`src/rtl/mipi_dphy_pkg.sv`:
```
// Shared definitions for the MIPI D-PHY HS receive front end.
// Contents: lane FSM state codes, LP line-state codes ({Dp,Dn}) and the HS sync byte.
package mipi_dphy_pkg;

   // Lane FSM state encoding; the raw codes are also exported on lane_state for debug.
   typedef logic [2:0] lane_state_t;

   localparam lane_state_t StStop = 3'd0;
   localparam lane_state_t StRqst = 3'd1;
   localparam lane_state_t StPrep = 3'd2;
   localparam lane_state_t StData = 3'd3;
   localparam lane_state_t StErr  = 3'd4;

   // LP line states as {Dp,Dn}.
   localparam logic [1:0] LP11 = 2'b11;
   localparam logic [1:0] LP01 = 2'b01;
   localparam logic [1:0] LP00 = 2'b00;
   localparam logic [1:0] LP10 = 2'b10;

   localparam logic [7:0] HS_SYNC_BYTE = 8'hB8;

endpackage

```
`src/rtl/mipi_dphy_lane_rx.sv`:
```
// Single D-PHY data lane receiver: LP entry FSM, HS sync hunter and LSB-first byte assembler.
// Ports:
//   sys_clk, sys_rst  HS bit clock, synchronous active-high reset
//   lp                LP line state {Dp,Dn}
//   hs_bit            resolved HS bit, one per clock
//   byte_data         last assembled byte (valid with byte_strobe)
//   byte_strobe       one-cycle pulse, byte_data holds a new byte
//   state             lane FSM state
//   sync_err          one-cycle pulse, sync hunt timed out
module mipi_dphy_lane_rx
   import mipi_dphy_pkg::*;
#(
   parameter int unsigned SYNC_TIMEOUT = 64
) (
   input  logic        sys_clk,
   input  logic        sys_rst,
   input  logic [1:0]  lp,
   input  logic        hs_bit,
   output logic [7:0]  byte_data,
   output logic        byte_strobe,
   output lane_state_t state,
   output logic        sync_err
);

   lane_state_t state_q, state_d;
   logic [7:0]  sr_q, sr_d, sr_shift;
   logic [7:0]  cnt_q, cnt_d, cnt_inc;
   logic [7:0]  byte_q, byte_d;
   logic        strobe_q, strobe_d;
   logic        serr_q, serr_d;

   always_comb begin
      sr_shift = {hs_bit, sr_q[7:1]};
      cnt_inc  = cnt_q + 8'd1;
      state_d  = state_q;
      sr_d     = sr_q;
      cnt_d    = cnt_q;
      byte_d   = byte_q;
      strobe_d = 1'b0;
      serr_d   = 1'b0;

      // LP-11 overrides everything, including a byte that would complete on this edge.
      if (lp == LP11) begin
         state_d = StStop;
         sr_d    = '0;
         cnt_d   = '0;
      end else begin
         case (state_q)
            StStop: begin
               if (lp == LP01) state_d = StRqst;
            end
            StRqst: begin
               if (lp == LP00) begin
                  state_d = StPrep;
                  sr_d    = '0;
                  cnt_d   = '0;
               end else if (lp == LP10) begin
                  state_d = StStop;
               end
            end
            StPrep: begin
               sr_d  = sr_shift;
               cnt_d = cnt_inc;
               if (sr_shift == HS_SYNC_BYTE) begin
                  state_d = StData;
                  cnt_d   = '0;
               end else if (cnt_inc == 8'(SYNC_TIMEOUT)) begin
                  state_d = StErr;
                  serr_d  = 1'b1;
               end
            end
            StData: begin
               sr_d = sr_shift;
               // cnt counts bits within the current byte here.
               if (cnt_q == 8'd7) begin
                  byte_d   = sr_shift;
                  strobe_d = 1'b1;
                  cnt_d    = '0;
               end else begin
                  cnt_d = cnt_inc;
               end
            end
            StErr: begin
               state_d = StErr;
            end
            default: begin
               state_d = StStop;
            end
         endcase
      end
   end

   always_ff @(posedge sys_clk) begin
      if (sys_rst) begin
         state_q  <= StStop;
         sr_q     <= '0;
         cnt_q    <= '0;
         byte_q   <= '0;
         strobe_q <= 1'b0;
         serr_q   <= 1'b0;
      end else begin
         state_q  <= state_d;
         sr_q     <= sr_d;
         cnt_q    <= cnt_d;
         byte_q   <= byte_d;
         strobe_q <= strobe_d;
         serr_q   <= serr_d;
      end
   end

   assign byte_data   = byte_q;
   assign byte_strobe = strobe_q;
   assign state       = state_q;
   assign sync_err    = serr_q;

endmodule

```
`src/rtl/mipi_dphy_hs_rx.sv`:
```
// Multi-lane MIPI D-PHY HS receive front end: per-lane receivers, per-lane deskew FIFOs and
// the merge/framing logic producing one LANES-byte word per beat.
// Ports:
//   sys_clk, sys_rst  HS bit clock, synchronous active-high reset
//   lp_data           LP line state per lane, lane k at [2k+1:2k]
//   hs_bit            HS bit per lane
//   out_data          merged word, lane k byte at [8k+7:8k]; holds when out_valid is low
//   out_valid         one-cycle strobe for out_data
//   pkt_start         pulse, first lane locked sync in this burst
//   pkt_end           pulse, burst finished; FIFOs flushed on the same edge
//   sync_err          pulse, some lane timed out hunting sync
//   skew_err          sticky lane FIFO overflow, cleared at the next pkt_start
//   lane_state        per-lane FSM state, lane k at [3k+2:3k]
module mipi_dphy_hs_rx
   import mipi_dphy_pkg::*;
#(
   parameter int unsigned LANES        = 1,
   parameter int unsigned FIFO_DEPTH   = 4,
   parameter int unsigned SYNC_TIMEOUT = 64
) (
   input  logic                 sys_clk,
   input  logic                 sys_rst,
   input  logic [2*LANES-1:0]   lp_data,
   input  logic [LANES-1:0]     hs_bit,
   output logic [8*LANES-1:0]   out_data,
   output logic                 out_valid,
   output logic                 pkt_start,
   output logic                 pkt_end,
   output logic                 sync_err,
   output logic                 skew_err,
   output logic [3*LANES-1:0]   lane_state
);

   localparam int unsigned PW = $clog2(FIFO_DEPTH);
   localparam int unsigned CW = PW + 1;

   logic [7:0]       lane_byte   [LANES];
   lane_state_t      lane_st     [LANES];
   logic [LANES-1:0] lane_strobe;
   logic [LANES-1:0] lane_serr;

   for (genvar k = 0; k < LANES; k++) begin : g_lane
      mipi_dphy_lane_rx #(
         .SYNC_TIMEOUT(SYNC_TIMEOUT)
      ) u_lane_rx (
         .sys_clk    (sys_clk),
         .sys_rst    (sys_rst),
         .lp         (lp_data[2*k +: 2]),
         .hs_bit     (hs_bit[k]),
         .byte_data  (lane_byte[k]),
         .byte_strobe(lane_strobe[k]),
         .state      (lane_st[k]),
         .sync_err   (lane_serr[k])
      );
      assign lane_state[3*k +: 3] = lane_st[k];
   end

   // Per-lane circular deskew FIFOs.
   logic [7:0]    mem_q    [LANES][FIFO_DEPTH];
   logic [PW-1:0] wr_ptr_q [LANES];
   logic [PW-1:0] rd_ptr_q [LANES];
   logic [CW-1:0] cnt_q    [LANES];

   logic [LANES-1:0]   fifo_empty, fifo_full, lane_idle, lane_data, wr_ok, ovf;
   logic               pop, any_data, end_cond;
   logic [8*LANES-1:0] pop_word;

   logic               any_data_q, burst_q, pkt_end_q, skew_err_q, out_valid_q;
   logic [8*LANES-1:0] out_data_q;

   always_comb begin
      for (int k = 0; k < int'(LANES); k++) begin
         fifo_empty[k]      = (cnt_q[k] == '0);
         fifo_full[k]       = (cnt_q[k] == CW'(FIFO_DEPTH));
         lane_idle[k]       = (lane_st[k] == StStop) || (lane_st[k] == StErr);
         lane_data[k]       = (lane_st[k] == StData);
         pop_word[8*k +: 8] = mem_q[k][rd_ptr_q[k]];
      end
      pop      = ~|fifo_empty;
      any_data = |lane_data;
      end_cond = burst_q & (&lane_idle) & (|fifo_empty);
      // A same-cycle pop frees the slot, so a write into a full FIFO is still accepted.
      wr_ok    = lane_strobe & (~fifo_full | {LANES{pop}});
      ovf      = lane_strobe & fifo_full & ~{LANES{pop}};
   end

   assign pkt_start = any_data & ~any_data_q;

   always_ff @(posedge sys_clk) begin
      if (sys_rst) begin
         any_data_q  <= 1'b0;
         burst_q     <= 1'b0;
         pkt_end_q   <= 1'b0;
         skew_err_q  <= 1'b0;
         out_valid_q <= 1'b0;
         out_data_q  <= '0;
         for (int k = 0; k < int'(LANES); k++) begin
            wr_ptr_q[k] <= '0;
            rd_ptr_q[k] <= '0;
            cnt_q[k]    <= '0;
         end
      end else begin
         any_data_q  <= any_data;
         burst_q     <= (burst_q | any_data) & ~end_cond;
         pkt_end_q   <= end_cond;
         skew_err_q  <= (skew_err_q & ~pkt_start) | (|ovf);
         out_valid_q <= pop;
         if (pop) out_data_q <= pop_word;
         for (int k = 0; k < int'(LANES); k++) begin
            if (end_cond) begin
               // Leftover bytes from an unmatched lane are discarded with the burst.
               wr_ptr_q[k] <= '0;
               rd_ptr_q[k] <= '0;
               cnt_q[k]    <= '0;
            end else begin
               if (wr_ok[k]) begin
                  mem_q[k][wr_ptr_q[k]] <= lane_byte[k];
                  wr_ptr_q[k]           <= wr_ptr_q[k] + PW'(1);
               end
               if (pop) rd_ptr_q[k] <= rd_ptr_q[k] + PW'(1);
               cnt_q[k] <= cnt_q[k] + CW'(wr_ok[k]) - CW'(pop);
            end
         end
      end
   end

   assign out_data  = out_data_q;
   assign out_valid = out_valid_q;
   assign pkt_end   = pkt_end_q;
   assign sync_err  = |lane_serr;
   assign skew_err  = skew_err_q;

endmodule

```
`config.mk`:
```
export PLATFORM = asap7
export DESIGN_NAME = mipi_dphy_hs_rx
export DESIGN_NICKNAME = d
export VERILOG_FILES = /design/src/rtl/mipi_dphy_pkg.sv /design/src/rtl/mipi_dphy_lane_rx.sv /design/src/rtl/mipi_dphy_hs_rx.sv
export SDC_FILE = /design/constraint.sdc
export NUM_CORES = 1
export LEC_CHECK = 0
export ABC_CLOCK_PERIOD_IN_PS = 780
export BUFFER_PORTS_ARGS = -buffer_cell BUFx2_ASAP7_75t_R
export CORE_MARGIN = 0.5
export CORE_UTILIZATION = 62
export CORNER = TC
export CTS_CLUSTER_SIZE = 16
export DETAILED_ROUTE_END_ITERATION = 8
export GPL_TIMING_DRIVEN = 0
export PLACE_DENSITY = 0.9
export SYNTH_ARGS = -nofsm -noshare
export SYNTH_HDL_FRONTEND = slang
export SYNTH_SLANG_ARGS = --single-unit
```
`constraint.sdc`:
```
# times in ps, capacitances in fF
create_clock -name sys_clk -period 780 [get_ports sys_clk]
set_input_delay 78 -clock sys_clk [delete_from_list [all_inputs] [get_ports sys_clk]]
set_output_delay 78 -clock sys_clk [all_outputs]
set_load 2 [all_outputs]
```
==> results of run 1 <==
-- placed cells by master, fill, tap and decap left out, types with 12 or more instances in the layout --
master and n:
BUFx2 46, OR3x1 23, AND3x1 15, INVx1 56, DFFHQNx1 80, NAND2x1 52, OA211x2 37, AOI21x1 12
OA21x2 24, AND2x2 30
-- metal layers --
metal | vias to the layer above | share of wire [%]
M7 | - | 0
M6 | 0 | 0
M5 | 0 | 1.7
M4 | 20 | 7.6
M3 | 173 | 51
M2 | 1869 | 40
M1 | 1439 | -
-- cells by family after synthesis --
logic type                Yosys count  synth area share (%)
DFF                                80                  44.2
AOI/OAI and AO/OA                  98                  21.3
buffers and inverters              83                  8.93
xor gates and xnor gates            2                 0.608
and+or+nand+nor                   145                  24.9
-- where the power goes --
part           switching, W  total [W]  leakage [nW]  internal, W
sequential       0.00000149   0.000124          17.6     0.000122
clock             0.0000418  0.0000647          1.48    0.0000229
combinational     0.0000103  0.0000192          37.9   0.00000882
total             0.0000536   0.000208          56.9     0.000154
-- cell usage after synthesis (all sizes together) (2+ instances only) --
master	number	area share [%]
AND2	30	5.0
AND3	15	2.5
AND4	5	0.97
AND5	3	0.66
AO21	7	1.2
AO221	2	0.58
AO32	10	2.2
AOI21	12	2.7
BUF	25	4.1
DFFHQN	80	44
INV	58	4.9
NAND2	52	8.6
NOR2	6	1.0
OA21	24	4.6
OA211	37	8.2
OAI21	2	0.44
OR2	4	0.66
OR3	23	3.8
OR4	2	0.39
OR5	3	0.69
XOR2	2	0.61
-- worst paths after layout --
| kind | start | to | slack [ps] | cells past startpoint |
|---|---|---|---|---|
| setup reg to reg | cnt_q[0][1] | mem_q[0][12] | 493 | 6 |
| hold / removal | sys_rst | cnt_q[0][2] | 26 | 2 |
| hold reg to reg | mem_q[0][28] | mem_q[0][28] | 52 | 1 |
| setup / recovery | g_lane[0].u_lane_rx.state[1] | pkt_start | 424 | 4 |
-- critical path: cells and delay by family (launching register included) --
family | cells | cell delay, ps
and+or+nand+nor | 2 | 76
buffers and inverters | 2 | 55
DFF | 1 | 81
-- stage by stage --
stage | instances | setup slack, ps | hold WS [ps] | power, W
floorplan | 408 | 503 | 52.1 | 0.000145
global placement | 495 | 489 | 53.5 | 0.000148
detailed placement | 495 | 485 | 53.7 | 0.000148
CTS | 511 | 426 | 24.7 | 0.000208
global route | 511 | 414 | 20.1 | 0.000213
finish | 511 | 424 | 25.9 | 0.000208
-- sequential cells by signal (all words and copies together) (netlist names) --
| signal | cells |
|---|---|
| g_lane.u_lane_rx.byte_data | 8 |
| g_lane.u_lane_rx.state | 3 |
| g_lane.u_lane_rx.sync_err | 1 |
| out_valid | 1 |
| burst_q | 1 |
| g_lane.u_lane_rx.byte_strobe | 1 |
| pkt_end | 1 |
| g_lane.u_lane_rx.sr_q | 7 |
| mem_q | 32 |
| rd_ptr_q | 2 |
| wr_ptr_q | 2 |
| out_data | 8 |
| skew_err | 1 |
| g_lane.u_lane_rx.cnt_q | 8 |
| any_data_q | 1 |
| cnt_q | 3 |
-- area by class of cell --
type / count / area (um2) / share of cell area (%)
clock inverter: 4 / 0.321 / 0.558
clock buffer: 12 / 1.05 / 1.83
sequential: 80 / 23.3 / 40.6
buffer: 25 / 2.14 / 3.73
inverter: 58 / 2.57 / 4.46
timing repair buffer: 19 / 1.39 / 2.41
multi-input combinational: 245 / 24.7 / 43.0
tap: 68 / 1.98 / 3.45
==> results.sh, run 1 <==
export IMPL_port_buffers=19
export IMPL_stdcell_area_um2=57.5
export IMPL_synth_net_count=413
export IMPL_powerDensity_nw_per_um2=3610
export IMPL_end_kind="output port"
export IMPL_avgViaCountPerCell=6.85
export IMPL_synth_cells=408
export IMPL_diodes=0
export IMPL_ant_nets=0
export IMPL_cts_resized=0
export IMPL_rsz0062_at_grt="no"
export IMPL_ios=21
export IMPL_hpwl_um=620
export IMPL_cts_hold_buf=0
export IMPL_cts_setup_buffers=0
export IMPL_dieWidth_um=10.2
export IMPL_fin_crit_ps=356
export IMPL_grt_max_degree=14
export IMPL_fin_skew_ps=7.25
export IMPL_grt_util_m4_pct=2.49
export IMPL_first_iter_violations=90
export IMPL_clockBufferDepth=2
export IMPL_tns_ps=0
export IMPL_m2_usage_pct=23.3
export IMPL_vias=3501
export IMPL_fp_row_count=34
export IMPL_grt_use_m3_pct=21.2
export IMPL_hold_path_class="in -> reg"
export IMPL_final_core_util_pct=68.2
export IMPL_cts_buffers=9
export IMPL_die_area_um2=104
export IMPL_synth_ff_type="DFFHQNx1"
export IMPL_status="complete, no violations"
export IMPL_nets=443
export IMPL_ys_ff_latch=80
export IMPL_wl_m2_um=319
export IMPL_grt_total_usage_pct=10.3
export IMPL_cts_tree="built"
export IMPL_power_leakage_nw=56.9
export IMPL_wire_per_inst_um=1.57
export IMPL_drt_wl_total_um=803
export IMPL_grt_pass1_wl_mm=1.36
export IMPL_finalHoldViolations=0
export IMPL_max_cap_violations=0
export IMPL_cp_arrival_ps=278
export IMPL_crit_path_start_kind="flop"
export IMPL_drv_slew=0
export IMPL_clockRootBuffer="BUFx2"
export IMPL_gp_congestion=0.567
export IMPL_cp_cell_sequence="INVx1, AND3x1, AND2x2, BUFx2"
export IMPL_placed_cell_area_um2=56.1
export IMPL_worst_pin_slew_ps=61.8
export IMPL_min_period_over_period_pct=45.6
export IMPL_cp_max_fo=7
export IMPL_first_global_vias=3243
export IMPL_die_h_um=10.2
export IMPL_critPathRequiredTime_ps=702
export IMPL_synth_cell_types=34
export IMPL_drc_errors=0
export IMPL_maxSlewHeadroom_pct=80.7
export IMPL_htree_levels=3
export IMPL_nFillCells=404
export IMPL_gr_total_overflow=0
export IMPL_slowest_delay_ps=81
export IMPL_insertion_delay_ps=66
export IMPL_criticalPathCategory="reg -> out"
export IMPL_synth_cell_area_um2=52.7
export IMPL_drt_first_pass_iters=3
export IMPL_layout_drive_gt1_share_pct=37.0
export IMPL_cp_slowest_cell="DFFHQNx1"
export IMPL_synth_area_per_cell_um2=0.129
export IMPL_cts_sinks=80
export IMPL_busiest_layer="M2"
export IMPL_seq_area_frac_synth_pct=44.2
export IMPL_ir_drop_uv=1070
export IMPL_synthArstFlopShare_pct=0
export IMPL_area_growth_pct=8.99
export IMPL_core_area_um2=84.3
export IMPL_dr_wl_m3_um=407
export IMPL_m4_length_um=61
export IMPL_fmax_mhz=2810
export IMPL_yosysWarnings=1
export IMPL_start_util_pct=62.6
export IMPL_path_clk_slew_ps=39
export IMPL_finalSetupViolCount=0
(Power assumes the default switching activity.)
==> inputs of run 2 (changes only) <==
Settings changed: ABC_AREA set to 1, ABC_CLOCK_PERIOD_IN_PS 780 to 300, CORE_UTILIZATION 62 to 55, PLACE_DENSITY 0.9 to 0.85.
Clock period 780 ps to 300 ps, I/O delays scaled along.
==> results.sh, run 2 <==
export IMPL_nets=485
export IMPL_synthArstFlopShare_pct=0
export IMPL_gr_total_overflow=0
export IMPL_placed_cell_area_um2=58.3
export IMPL_synth_cell_area_um2=54.8
export IMPL_synth_ff_type="DFFHQNx1"
export IMPL_sw_frac_of_total_pct=23.3
export IMPL_power_w=0.000533
export IMPL_end_kind="flop"
export IMPL_max_cap_violations=0
export IMPL_final_cell_mix="DFFHQNx1, AO21x1, INVx1, NAND2x1, BUFx2"
export IMPL_hpwl_um=645
export IMPL_p_sw_w=0.000124
export IMPL_htree_levels=3
export IMPL_combPwrFrac_pct=5.6
export IMPL_ant_nets=0
export IMPL_drc_errors=0
export IMPL_synth_commonest_cells="DFFHQNx1, AO21x1, INVx1, NAND2x1, OA21x2"
export IMPL_cp_max_fo=10
export IMPL_yosysWarnings=1
export IMPL_drt_wl_total_um=895
export IMPL_start_util_pct=56.7
export IMPL_ios=21
export IMPL_fmax_mhz=3410
export IMPL_port_buffers=20
export IMPL_criticalPathCategory="reg -> reg"
export IMPL_path_clk_slew_ps=37
export IMPL_cp_num_buf_inv=2
export IMPL_min_period_over_period_pct=97.8
export IMPL_first_global_vias=3278
export IMPL_path_delay_family="simple AND/OR/NAND/NOR gates"
export IMPL_tns_ps=0
export IMPL_final_common_cell="DFFHQNx1"
export IMPL_largest_reg_flops=32
export IMPL_intPower_w=0.000409
export IMPL_finalHoldViolations=0
export IMPL_powerDensity_nw_per_um2=8590
export IMPL_dieWidth_um=11.0
export IMPL_cts_tree="built"
export IMPL_synth_cells=424
export IMPL_clockBufferDepth=2
export IMPL_yosysMostFrequentCell="DFFHQNx1"
export IMPL_seqPwrFrac_pct=59.5
export IMPL_slowest_delay_ps=73
export IMPL_crit_path_start_kind="flop"
export IMPL_synth_cell_types=31
export IMPL_synth_area_per_cell_um2=0.129
export IMPL_synth_net_count=429
export IMPL_drt_first_pass_iters=3
export IMPL_fin_crit_ps=293
export IMPL_finalSetupViolCount=0
export IMPL_worst_pin_slew_ps=84.0
export IMPL_gp_congestion=0.580
export IMPL_synth_area_top_cells="DFFHQNx1, AO21x1, NAND2x1, OA21x2, AOI21x1"
export IMPL_area_growth_pct=13.2
export IMPL_layout_drive_gt1_share_pct=30.5
export IMPL_grt_total_usage_pct=9.22
export IMPL_first_iter_violations=59
export IMPL_maxSlewHeadroom_pct=73.8
export IMPL_cp_arrival_ps=347
export IMPL_ys_ff_latch=80
export IMPL_vias=3641
export IMPL_hold_path_class="in -> reg"
export IMPL_die_area_um2=121
export IMPL_diodes=0
export IMPL_cts_buffers=9
export IMPL_stdcell_area_um2=62.0
export IMPL_avgViaCountPerCell=6.54
export IMPL_wire_per_inst_um=1.61
export IMPL_fin_skew_ps=5.68
export IMPL_ir_drop_uv=3700
export IMPL_die_h_um=11.0
export IMPL_cts_sinks=80
export IMPL_grt_pass1_wl_mm=1.45
export IMPL_clockRootBuffer="BUFx2"
export IMPL_power_leakage_nw=64.7
export IMPL_status="complete, no violations"
export IMPL_drv_slew=0
export IMPL_pwr_share_clk_pct=35.0
export IMPL_fp_row_count=36
export IMPL_grt_max_degree=13
export IMPL_cp_slowest_cell="DFFHQNx1"
export IMPL_seq_area_frac_synth_pct=42.6
export IMPL_synth_top_area_share_pct=42.6
export IMPL_critPathRequiredTime_ps=353
export IMPL_insertion_delay_ps=65
export IMPL_cp_cell_sequence="NOR2x1, AND2x2, AND3x1, NAND2x2, INVx2, BUFx3, AOI21x1, OA21x2"
export IMPL_yosysTopAreaCell="DFFHQNx1"
export IMPL_cts_resized=0
export IMPL_core_area_um2=96.6
export IMPL_rsz0062_at_grt="no"
==> run 2: cell types whose count changed after synthesis, sizes merged, moves of 10 or more <==
| cell | delta |
|---|---|
| AO32 | -10 |
| OA211 | -37 |
| AOI21 | +12 |
| AO21 | +49 |
| NOR2 | +22 |
| OR3 | -18 |
| AND2 | -14 |
| OAI21 | +18 |
| BUF | -10 |
==> run 2: final cells by class <==
type | instances | area, um2
buffer | 15 | 1.56
clock buffer | 15 | 1.49
clock inverter | 1 | 0.0729
fill | 465 | 34.6
inverter | 56 | 2.58
multi-input combinational | 273 | 27.3
sequential | 80 | 23.3
tap | 72 | 2.10
timing repair buffer | 45 | 3.59
==> run 2: what timing repair did <==
action | 4_1_cts | 5_1_grt
hold buffers | 3 | 1
setup buffers | 2 | 19
hold endpoints to repair | 3 | 1
pin swaps | 0 | 1
setup endpoints to repair | 4 | 13
==> run 2: worst paths after layout <==
path / startpoint / end / slack, ps / cells after the start
max: g_lane[0].u_lane_rx.cnt_q[0] / g_lane[0].u_lane_rx.byte_data[3] / 7 / 8
min: lp_data[0] / g_lane[0].u_lane_rx.state[1] / 8 / 4
max reg2reg: g_lane[0].u_lane_rx.cnt_q[0] / g_lane[0].u_lane_rx.byte_data[3] / 7 / 8
min reg2reg: mem_q[0][29] / mem_q[0][29] / 49 / 1
==> run 2: kinds of logic (layout without fill, tap and decap cells) <==
kind of cell	count (synthesis)	after routing	synth area share (%)
compound gates	136	136	25.4
xor+xnor	8	8	2.34
buf+inv	71	132	7.56
flops	80	80	42.6
simple gates	129	129	22.1
==> run 2: power by group through the flow <==
stage | clock network, W | registers, W | logic [W]
after floorplan | 0 | 0.000331 | 0.0000237
final | 0.000186 | 0.000317 | 0.0000298
after CTS | 0.000187 | 0.000317 | 0.0000293
after detailed placement | 0 | 0.000331 | 0.0000283
after global routing | 0.000195 | 0.000317 | 0.0000311
after global placement | 0 | 0.000331 | 0.0000279
==> run 2: worst min-delay path, cell delays in order <==
cell and delay [ps]:
BUFx2 15, OR4x1 17, AND2x2 20, AOI21x1 9
==> run 2: through the flow <==
step	hold WS, ps	std cells	setup slack (ps)	util, %
CTS	0.134	537	2.90	62.4
floorplan	30.8	424	22.6	-
detailed placement	51.4	516	1.85	60.4
global route	2.91	557	1.73	64.2
global placement	50.7	516	1.84	60.4
finish	7.68	557	6.55	64.2
==> run 2: layer usage <==
layer / vias to the layer above / wire length (um) / part of all wire [%] / track usage, %
M7: - / 0 / 0 / 0
M6: 0 / 0 / 0 / 0
M5: 0 / 22 / 2.5 / 3.46
M2: 1988 / 354 / 40 / 22.4
M3: 133 / 443 / 49 / 17.5
M4: 21 / 74 / 8.3 / 1.92
M1: 1499 / - / - / -
==> inputs of run 3 (changes only) <==
Settings changed: CORE_MARGIN 0.5 to 1.
==> results.sh, run 3 (synthesis results as in run 2) <==
export IMPL_start_util_pct=56.7
export IMPL_power_leakage_nw=65.6
export IMPL_htree_levels=3
export IMPL_gp_congestion=0.574
export IMPL_finalSetupViolCount=0
export IMPL_cp_slowest_cell="DFFHQNx1"
export IMPL_maxSlewHeadroom_pct=71.4
export IMPL_end_kind="flop"
export IMPL_core_area_um2=96.6
export IMPL_final_common_cell="DFFHQNx1"
export IMPL_wire_per_inst_um=1.67
export IMPL_fp_row_count=36
export IMPL_avgViaCountPerCell=6.54
export IMPL_worst_pin_slew_ps=91.5
export IMPL_dr_wl_m3_um=456
export IMPL_diodes=0
export IMPL_critPathRequiredTime_ps=354
export IMPL_fmax_mhz=3460
export IMPL_first_global_vias=3231
export IMPL_criticalPathCategory="reg -> reg"
export IMPL_status="complete, no violations"
export IMPL_fin_ws_ps=11.0
export IMPL_first_iter_violations=86
export IMPL_dieWidth_um=12.0
export IMPL_cp_arrival_ps=343
export IMPL_drt_wl_total_um=926
export IMPL_path_clk_slew_ps=41
export IMPL_clockRootBuffer="BUFx2"
export IMPL_final_cell_mix="DFFHQNx1, AO21x1, INVx1, NAND2x1, BUFx2"
export IMPL_port_buffers=20
export IMPL_hold_path_class="in -> reg"
export IMPL_ios=21
export IMPL_crit_reg2reg_launch="g_lane[0].u_lane_rx.cnt_q[0]"
export IMPL_min_period_over_period_pct=96.3
export IMPL_cp_cell_sequence="NOR2x2, AND2x2, AND3x1, NAND2x2, INVx2, BUFx3, AOI21x1, OA21x2"
export IMPL_grt_pass1_wl_mm=1.46
export IMPL_cp_startpoint="g_lane[0].u_lane_rx.cnt_q[0]"
export IMPL_vias=3625
export IMPL_fin_crit_ps=289
export IMPL_cts_buffers=9
export IMPL_ant_nets=0
export IMPL_hpwl_um=652
export IMPL_layout_drive_gt1_share_pct=30.5
export IMPL_m4_length_um=81
export IMPL_cp_max_fo=10
export IMPL_max_cap_violations=0
export IMPL_largest_reg_flops=32
export IMPL_place_ws_ps=2.46
export IMPL_wl_m2_um=365
export IMPL_crit_path_start_kind="flop"
export IMPL_fin_skew_ps=6.70
export IMPL_gr_total_overflow=0
export IMPL_ir_drop_uv=4290
export IMPL_area_growth_pct=14.6
export IMPL_nFillCells=446
export IMPL_die_h_um=12.0
export IMPL_slowest_delay_ps=76
export IMPL_drt_first_pass_iters=3
export IMPL_die_area_um2=143
export IMPL_nets=482
export IMPL_final_core_util_pct=65.0
export IMPL_insertion_delay_ps=67
export IMPL_clockBufferDepth=2
export IMPL_powerDensity_nw_per_um2=9800
export IMPL_grt_max_degree=14
export IMPL_drc_errors=0
export IMPL_drv_slew=0
export IMPL_finalHoldViolations=0
export IMPL_cts_sinks=80
export IMPL_hold_start="sys_rst"
export IMPL_grt_total_usage_pct=7.78
export IMPL_cts_tree="built"
## run 3: worst max-delay path: cells and delay by family, from the launching register on
| kind | cells | cell delay, ps |
|---|---|---|
| AOI/OAI and AO/OA | 2 | 39 |
| buffers and inverters | 2 | 43 |
| DFF | 1 | 76 |
| and+or+nand+nor | 4 | 112 |
## run 3: area by class of cell
| class | instances | area (um2) | area share (%) |
|---|---|---|---|
| plain buffers | 15 | 1.56 | 2.49 |
| clock buffers | 16 | 2.46 | 3.93 |
| inverters | 56 | 2.58 | 4.11 |
| multi-input cells | 273 | 27.4 | 43.7 |
| flip-flops and latches | 80 | 23.3 | 37.2 |
| well taps | 72 | 2.10 | 3.34 |
| repair buffers | 42 | 3.31 | 5.27 |
## run 3: path summary, 6_finish.rpt
path / cells past startpoint / slack, ps / end
max: 8 / 11 / g_lane[0].u_lane_rx.byte_data[1]
max reg2reg: 8 / 11 / g_lane[0].u_lane_rx.byte_data[1]
min: 4 / 7 / out_valid
min reg2reg: 1 / 49 / mem_q[0][24]
## run 3: stage by stage
| step | hold slack (ps) | power (W) | cell area, um2 | setup TNS [ps] | cells |
|---|---|---|---|---|---|
| after floorplan | 30.8 | 0.000355 | 54.8 | 0 | 424 |
| after global placement | 50.8 | 0.000359 | 58.3 | 0 | 516 |
| after detailed placement | 51.1 | 0.000360 | 58.3 | 0 | 516 |
| after CTS | 2.03 | 0.000615 | 61.2 | 0 | 537 |
| after global routing | 1.52 | 0.000627 | 62.8 | -1.22 | 554 |
| final | 7.30 | 0.000615 | 62.8 | 0 | 554 |
## run 3: timing repair
action	in CTS	in global routing
pin swaps	0	1
hold buffers	4	1
endpoints found under the hold margin	4	1
setup buffers	1	16
cloned	0	0
endpoints found under the setup margin	4	16
resized for setup	0	2
## run 3: report_power, final
part	switching (W)	internal, W	total (W)
combinational	0.0000190	0.0000112	0.0000303
sequential	0.00000188	0.000315	0.000317
clock	0.000111	0.000157	0.000268
## run 3: per-layer routing
layer  global-route usage [%]  share of wire [%]
M7                          0                  0
M6                          0                  0
M5                       2.86                2.5
M4                       2.04                8.7
M3                       15.0                 49
M2                       18.1                 39
